===== src/rtl/dot_accumulator.sv =====
// Burst dot-product accumulator: sums 1..(2^CNT_W-1) unsigned products from the
// upstream multiplier and returns one result per burst over a valid/ready port.
module dot_accumulator #(
   parameter int PROD_W = 8,
   parameter int CNT_W  = 4,
   parameter int ACC_W  = 12
) (
   input  logic              clk_i,
   input  logic              rst_i,
   input  logic              start_i,
   input  logic [CNT_W-1:0]  len_i,
   output logic              busy_o,
   input  logic [PROD_W-1:0] prod_i,
   input  logic              in_valid_i,
   output logic              in_ready_o,
   output logic [ACC_W-1:0]  result_o,
   output logic              out_valid_o,
   input  logic              out_ready_i,
   output logic [CNT_W-1:0]  remaining_o
);

   typedef enum logic [1:0] {
      IDLE = 2'd0,
      ACC  = 2'd1,
      DONE = 2'd2
   } state_t;

   state_t             state_q;
   logic [ACC_W-1:0]   acc_q;
   logic [ACC_W-1:0]   result_q;
   logic [CNT_W-1:0]   remaining_q;
   logic               in_ready_q;
   logic               out_valid_q;
   logic               busy_q;

   logic [ACC_W-1:0]   sum_d;
   logic               beat;

   // ACC_W >= PROD_W + CNT_W, so the zero-extended sum can never wrap.
   assign sum_d = acc_q + ACC_W'(prod_i);
   assign beat  = in_valid_i && in_ready_q;

   always_ff @(posedge clk_i or posedge rst_i) begin
      if (rst_i) begin
         state_q     <= IDLE;
         acc_q       <= '0;
         result_q    <= '0;
         remaining_q <= '0;
         in_ready_q  <= 1'b0;
         out_valid_q <= 1'b0;
         busy_q      <= 1'b0;
      end else begin
         case (state_q)
            IDLE: begin
               if (start_i) begin
                  busy_q <= 1'b1;
                  if (len_i != '0) begin
                     remaining_q <= len_i;
                     acc_q       <= '0;
                     in_ready_q  <= 1'b1;
                     state_q     <= ACC;
                  end else begin
                     result_q    <= '0;
                     out_valid_q <= 1'b1;
                     state_q     <= DONE;
                  end
               end
            end
            ACC: begin
               if (beat) begin
                  acc_q       <= sum_d;
                  remaining_q <= remaining_q - 1'b1;
                  if (remaining_q == CNT_W'(1)) begin
                     result_q    <= sum_d;
                     in_ready_q  <= 1'b0;
                     out_valid_q <= 1'b1;
                     state_q     <= DONE;
                  end
               end
            end
            DONE: begin
               // start in the handshake cycle is deliberately dropped
               if (out_ready_i) begin
                  out_valid_q <= 1'b0;
                  busy_q      <= 1'b0;
                  state_q     <= IDLE;
               end
            end
            default: begin
               state_q     <= IDLE;
               in_ready_q  <= 1'b0;
               out_valid_q <= 1'b0;
               busy_q      <= 1'b0;
            end
         endcase
      end
   end

   assign busy_o      = busy_q;
   assign in_ready_o  = in_ready_q;
   assign out_valid_o = out_valid_q;
   assign result_o    = result_q;
   assign remaining_o = remaining_q;

endmodule


===== config.mk =====
export PLATFORM = asap7
export DESIGN_NAME = dot_accumulator
export DESIGN_NICKNAME = d
export VERILOG_FILES = /design/src/rtl/dot_accumulator.sv
export SDC_FILE = /design/constraint.sdc
export NUM_CORES = 1
export LEC_CHECK = 0
export ABC_AREA = 1
export ABC_CLOCK_PERIOD_IN_PS = 250
export BUFFER_PORTS_ARGS = -buffer_cell BUFx2_ASAP7_75t_R
export CORE_MARGIN = 2
export CORE_UTILIZATION = 50
export CORNER = BC
export DETAILED_ROUTE_END_ITERATION = 10
export PLACE_DENSITY = 0.77
export REMOVE_ABC_BUFFERS = 1
export SLEW_MARGIN = 10
export SYNTH_ARGS = -nofsm -noshare
export SYNTH_HDL_FRONTEND = slang
export SYNTH_SLANG_ARGS = --single-unit

===== constraint.sdc =====
# times in ps, capacitances in fF
create_clock -name clk_i -period 250 [get_ports clk_i]
set_input_delay 37.5 -clock clk_i [delete_from_list [all_inputs] [get_ports clk_i]]
set_output_delay 37.5 -clock clk_i [all_outputs]
set_load 2 [all_outputs]

==> reports/results.ini <==
[cts]
cts_tree=done
htreeDepth=2
cts_buffer_depth=2
clk_pin_slew_worst_paths_ps=23
cts_inserted_buffers=5
clk_latency_ps=38
cts.sinks=33
postCtsHoldBufs=0
clockRootBuffer=BUFx2
post-cts-setup-buffer-count=0
cts_resized=0

[global_routing]
grt_max_degree=34
grtUsageTotal=0.0522
grtUsagem3=0.0986
first_global_vias=2169
grt_overflow=0
grtUsagem2=0.113
grt-busiest-layer=M2
use_m4=0.0231
grt_pass1_wl_um=1010

[sta]
fin_crit_ps=226
hold_viol=0
clock_skew_ps=3.40
tns_ps=0
relSlewSlack=0.764
worstMarginPinSlew_ps=75.6
rsz0062_at_grt=false
setup_viol=0
fmax_mhz=4420
final_max_slew_viol_count=0
min_period_over_period=0.905

[final_layout]
insertedDiodeCount=0
final_cell_mix=INVx1, BUFx2, DFFASRHQNx1, TIEHIx1, NOR2x1
fillers=376
nets=356
drive_gt1_frac=0.222
area_growth_pct=19.1
fin_util=0.622
mostFrequentLayoutCell=INVx1

[synth]
syn-cell-area_um2=32.7
avgSynthCellArea_um2=0.124
yosysUniqueCellTypes=25
synth_cells=263
yosysSeqAreaShare=0.383
ys_ff_latch=33
yosysWarningCount=1

[routing]
ant_nets=0
wl_um=603
drt_iter0_drc=41
first_pass_iters=3
wire_per_inst_um=1.52
drt-vias-per-instance=5.82
drc=0
vias=2306

[floorplan]
io-pin-count=36
start_util=0.523
core_region_area_um2=62.6
die_y_um=12.1
design.die.area_um2=146
die_x_um=12.1
rows=29

[placement]
gp_congestion=0.561
hpwlAfterDp_um=472
io_buffers=35

[setup_path]
crit_type=register to register
slowest_delay_ps=42
crit_slowest_cell=DFFASRHQNx1
cp.required_ps=274
crit_arrival_ps=250
worst_setup_path_end_kind=register
path_cells=INVx1 > NAND2x1 > INVx1 > FAx1 > INVx1 > AND2x2 > OAI21x1 > OAI21x1 > AOI21x1 > OAI21x1 > AOI21x1
startpoint_type=register
worstPathMaxFanout=6

[worst_hold_path]
worstHoldPathType=input pin to register

[flow_run]
drv_cap=0

[power]
vdd_drop_max_mv=6.92
power.leakage_nw=18.4
power_density_nw_per_um2=38400

[outcome]
status=finished clean

==> where the power goes <==
| part | switching (mW) | leakage (nW) | internal [mW] | total (mW) |
|---|---|---|---|---|
| combinational | 0.582 | 14.2 | 0.385 | 0.967 |
| clock | 0.0669 | 0.413 | 0.0500 | 0.117 |
| sequential | 0.0740 | 3.76 | 0.338 | 0.412 |
| total | 0.723 | 18.4 | 0.773 | 1.50 |
==> per-stage QoR <==
stage / total power, mW / setup slack (ps) / instances / hold WS (ps) / cell area (µm²)
2_1_floorplan: 1.23 / 28.7 / 292 / 36.3 / 33.7
3_3_place_gp: 1.38 / 30.6 / 389 / 37.5 / 38.3
3_5_place_dp: 1.39 / 28.0 / 389 / 37.8 / 38.3
4_1_cts: 1.51 / 24.1 / 396 / 13.0 / 38.9
5_1_grt: 1.56 / 12.7 / 396 / 12.4 / 38.9
6_report: 1.50 / 23.9 / 396 / 14.1 / 38.9
==> registers in the layout, summed over array words and instances (netlist names) <==
name         cells
remaining_o      4
busy_o           1
state_q          2
out_valid_o      1
in_ready_o       1
result_o        12
acc_q           12
==> critical path: cells and delay by family (launching register included) <==
kind | cells | cell delay, ps
simple gates | 2 | 36
flops | 1 | 42
fa+ha+maj | 1 | 17
buf+inv | 3 | 41
compound gates | 5 | 75
==> cells by family (layout without fill, tap and decap cells) <==
| kind of cell | after synthesis | after routing | synth area share |
|---|---|---|---|
| buf+inv | 60 | 103 | 0.0901 |
| xor+xnor | 5 | 5 | 0.0245 |
| other cells | 1 | 33 | 0.00134 |
| compound gates | 79 | 79 | 0.256 |
| fa+ha+maj | 2 | 2 | 0.0103 |
| simple gates | 83 | 83 | 0.235 |
| flops | 33 | 33 | 0.383 |
==> layout make-up <==
| type | count | area, µm² | share of cell area |
|---|---|---|---|
| Tap cell | 58 | 1.69 | 0.0434 |
| Sequential cell | 33 | 12.5 | 0.321 |
| Clock buffer | 7 | 0.612 | 0.0157 |
| Inverter | 57 | 2.58 | 0.0663 |
| Timing Repair Buffer | 39 | 2.90 | 0.0745 |
| Tie cell | 33 | 1.44 | 0.0371 |
| Multi-Input combinational cell | 169 | 17.2 | 0.442 |
==> cells in the mapped netlist (all sizes together) <==
cell type	n	area, µm²
OAI21	16	1.87
MAJ	1	0.131
XNOR2	4	0.642
TIEHI	1	0.0437
NAND3	3	0.481
FA	1	0.204
NOR2	33	2.95
AND2	13	1.25
BUF	3	0.365
XOR2	1	0.160
DFFASRHQN	33	12.5
AO21	29	2.54
AND3	9	0.787
INV	57	2.58
OA21	5	0.510
OAI22	2	0.292
AOI21	26	3.03
AND4	2	0.204
AOI22	1	0.146
NAND2	23	2.01
==> final timing paths <==
| kind | from | endpoint | slack, ps | depth (start not counted) |
|---|---|---|---|---|
| min in group asynchronous | rst_i | acc_q[9]$_DFFE_PP0P_ | 23 | 3 |
| setup / recovery | acc_q[0]$_DFFE_PP0P_ | acc_q[8]$_DFFE_PP0P_ | 24 | 11 |
| setup reg to reg | acc_q[0]$_DFFE_PP0P_ | acc_q[8]$_DFFE_PP0P_ | 24 | 11 |
| hold reg to reg | in_ready_o$_DFFE_PP0P_ | in_ready_o$_DFFE_PP0P_ | 38 | 1 |
| hold / removal | len_i[1] | remaining_o[1]$_DFFE_PP0P_ | 14 | 3 |
| max in group asynchronous | rst_i | acc_q[0]$_DFFE_PP0P_ | 209 | 3 |
==> routing by layer <==
layer	share of wire	vias to the layer above	wire, µm
M1	-	940	-
M2	0.38	1218	232
M3	0.47	114	284
M4	0.090	34	54
M5	0.051	0	31
M6	0	0	0
M7	0	-	0
Note: power is estimated with default switching activity, not from simulation.
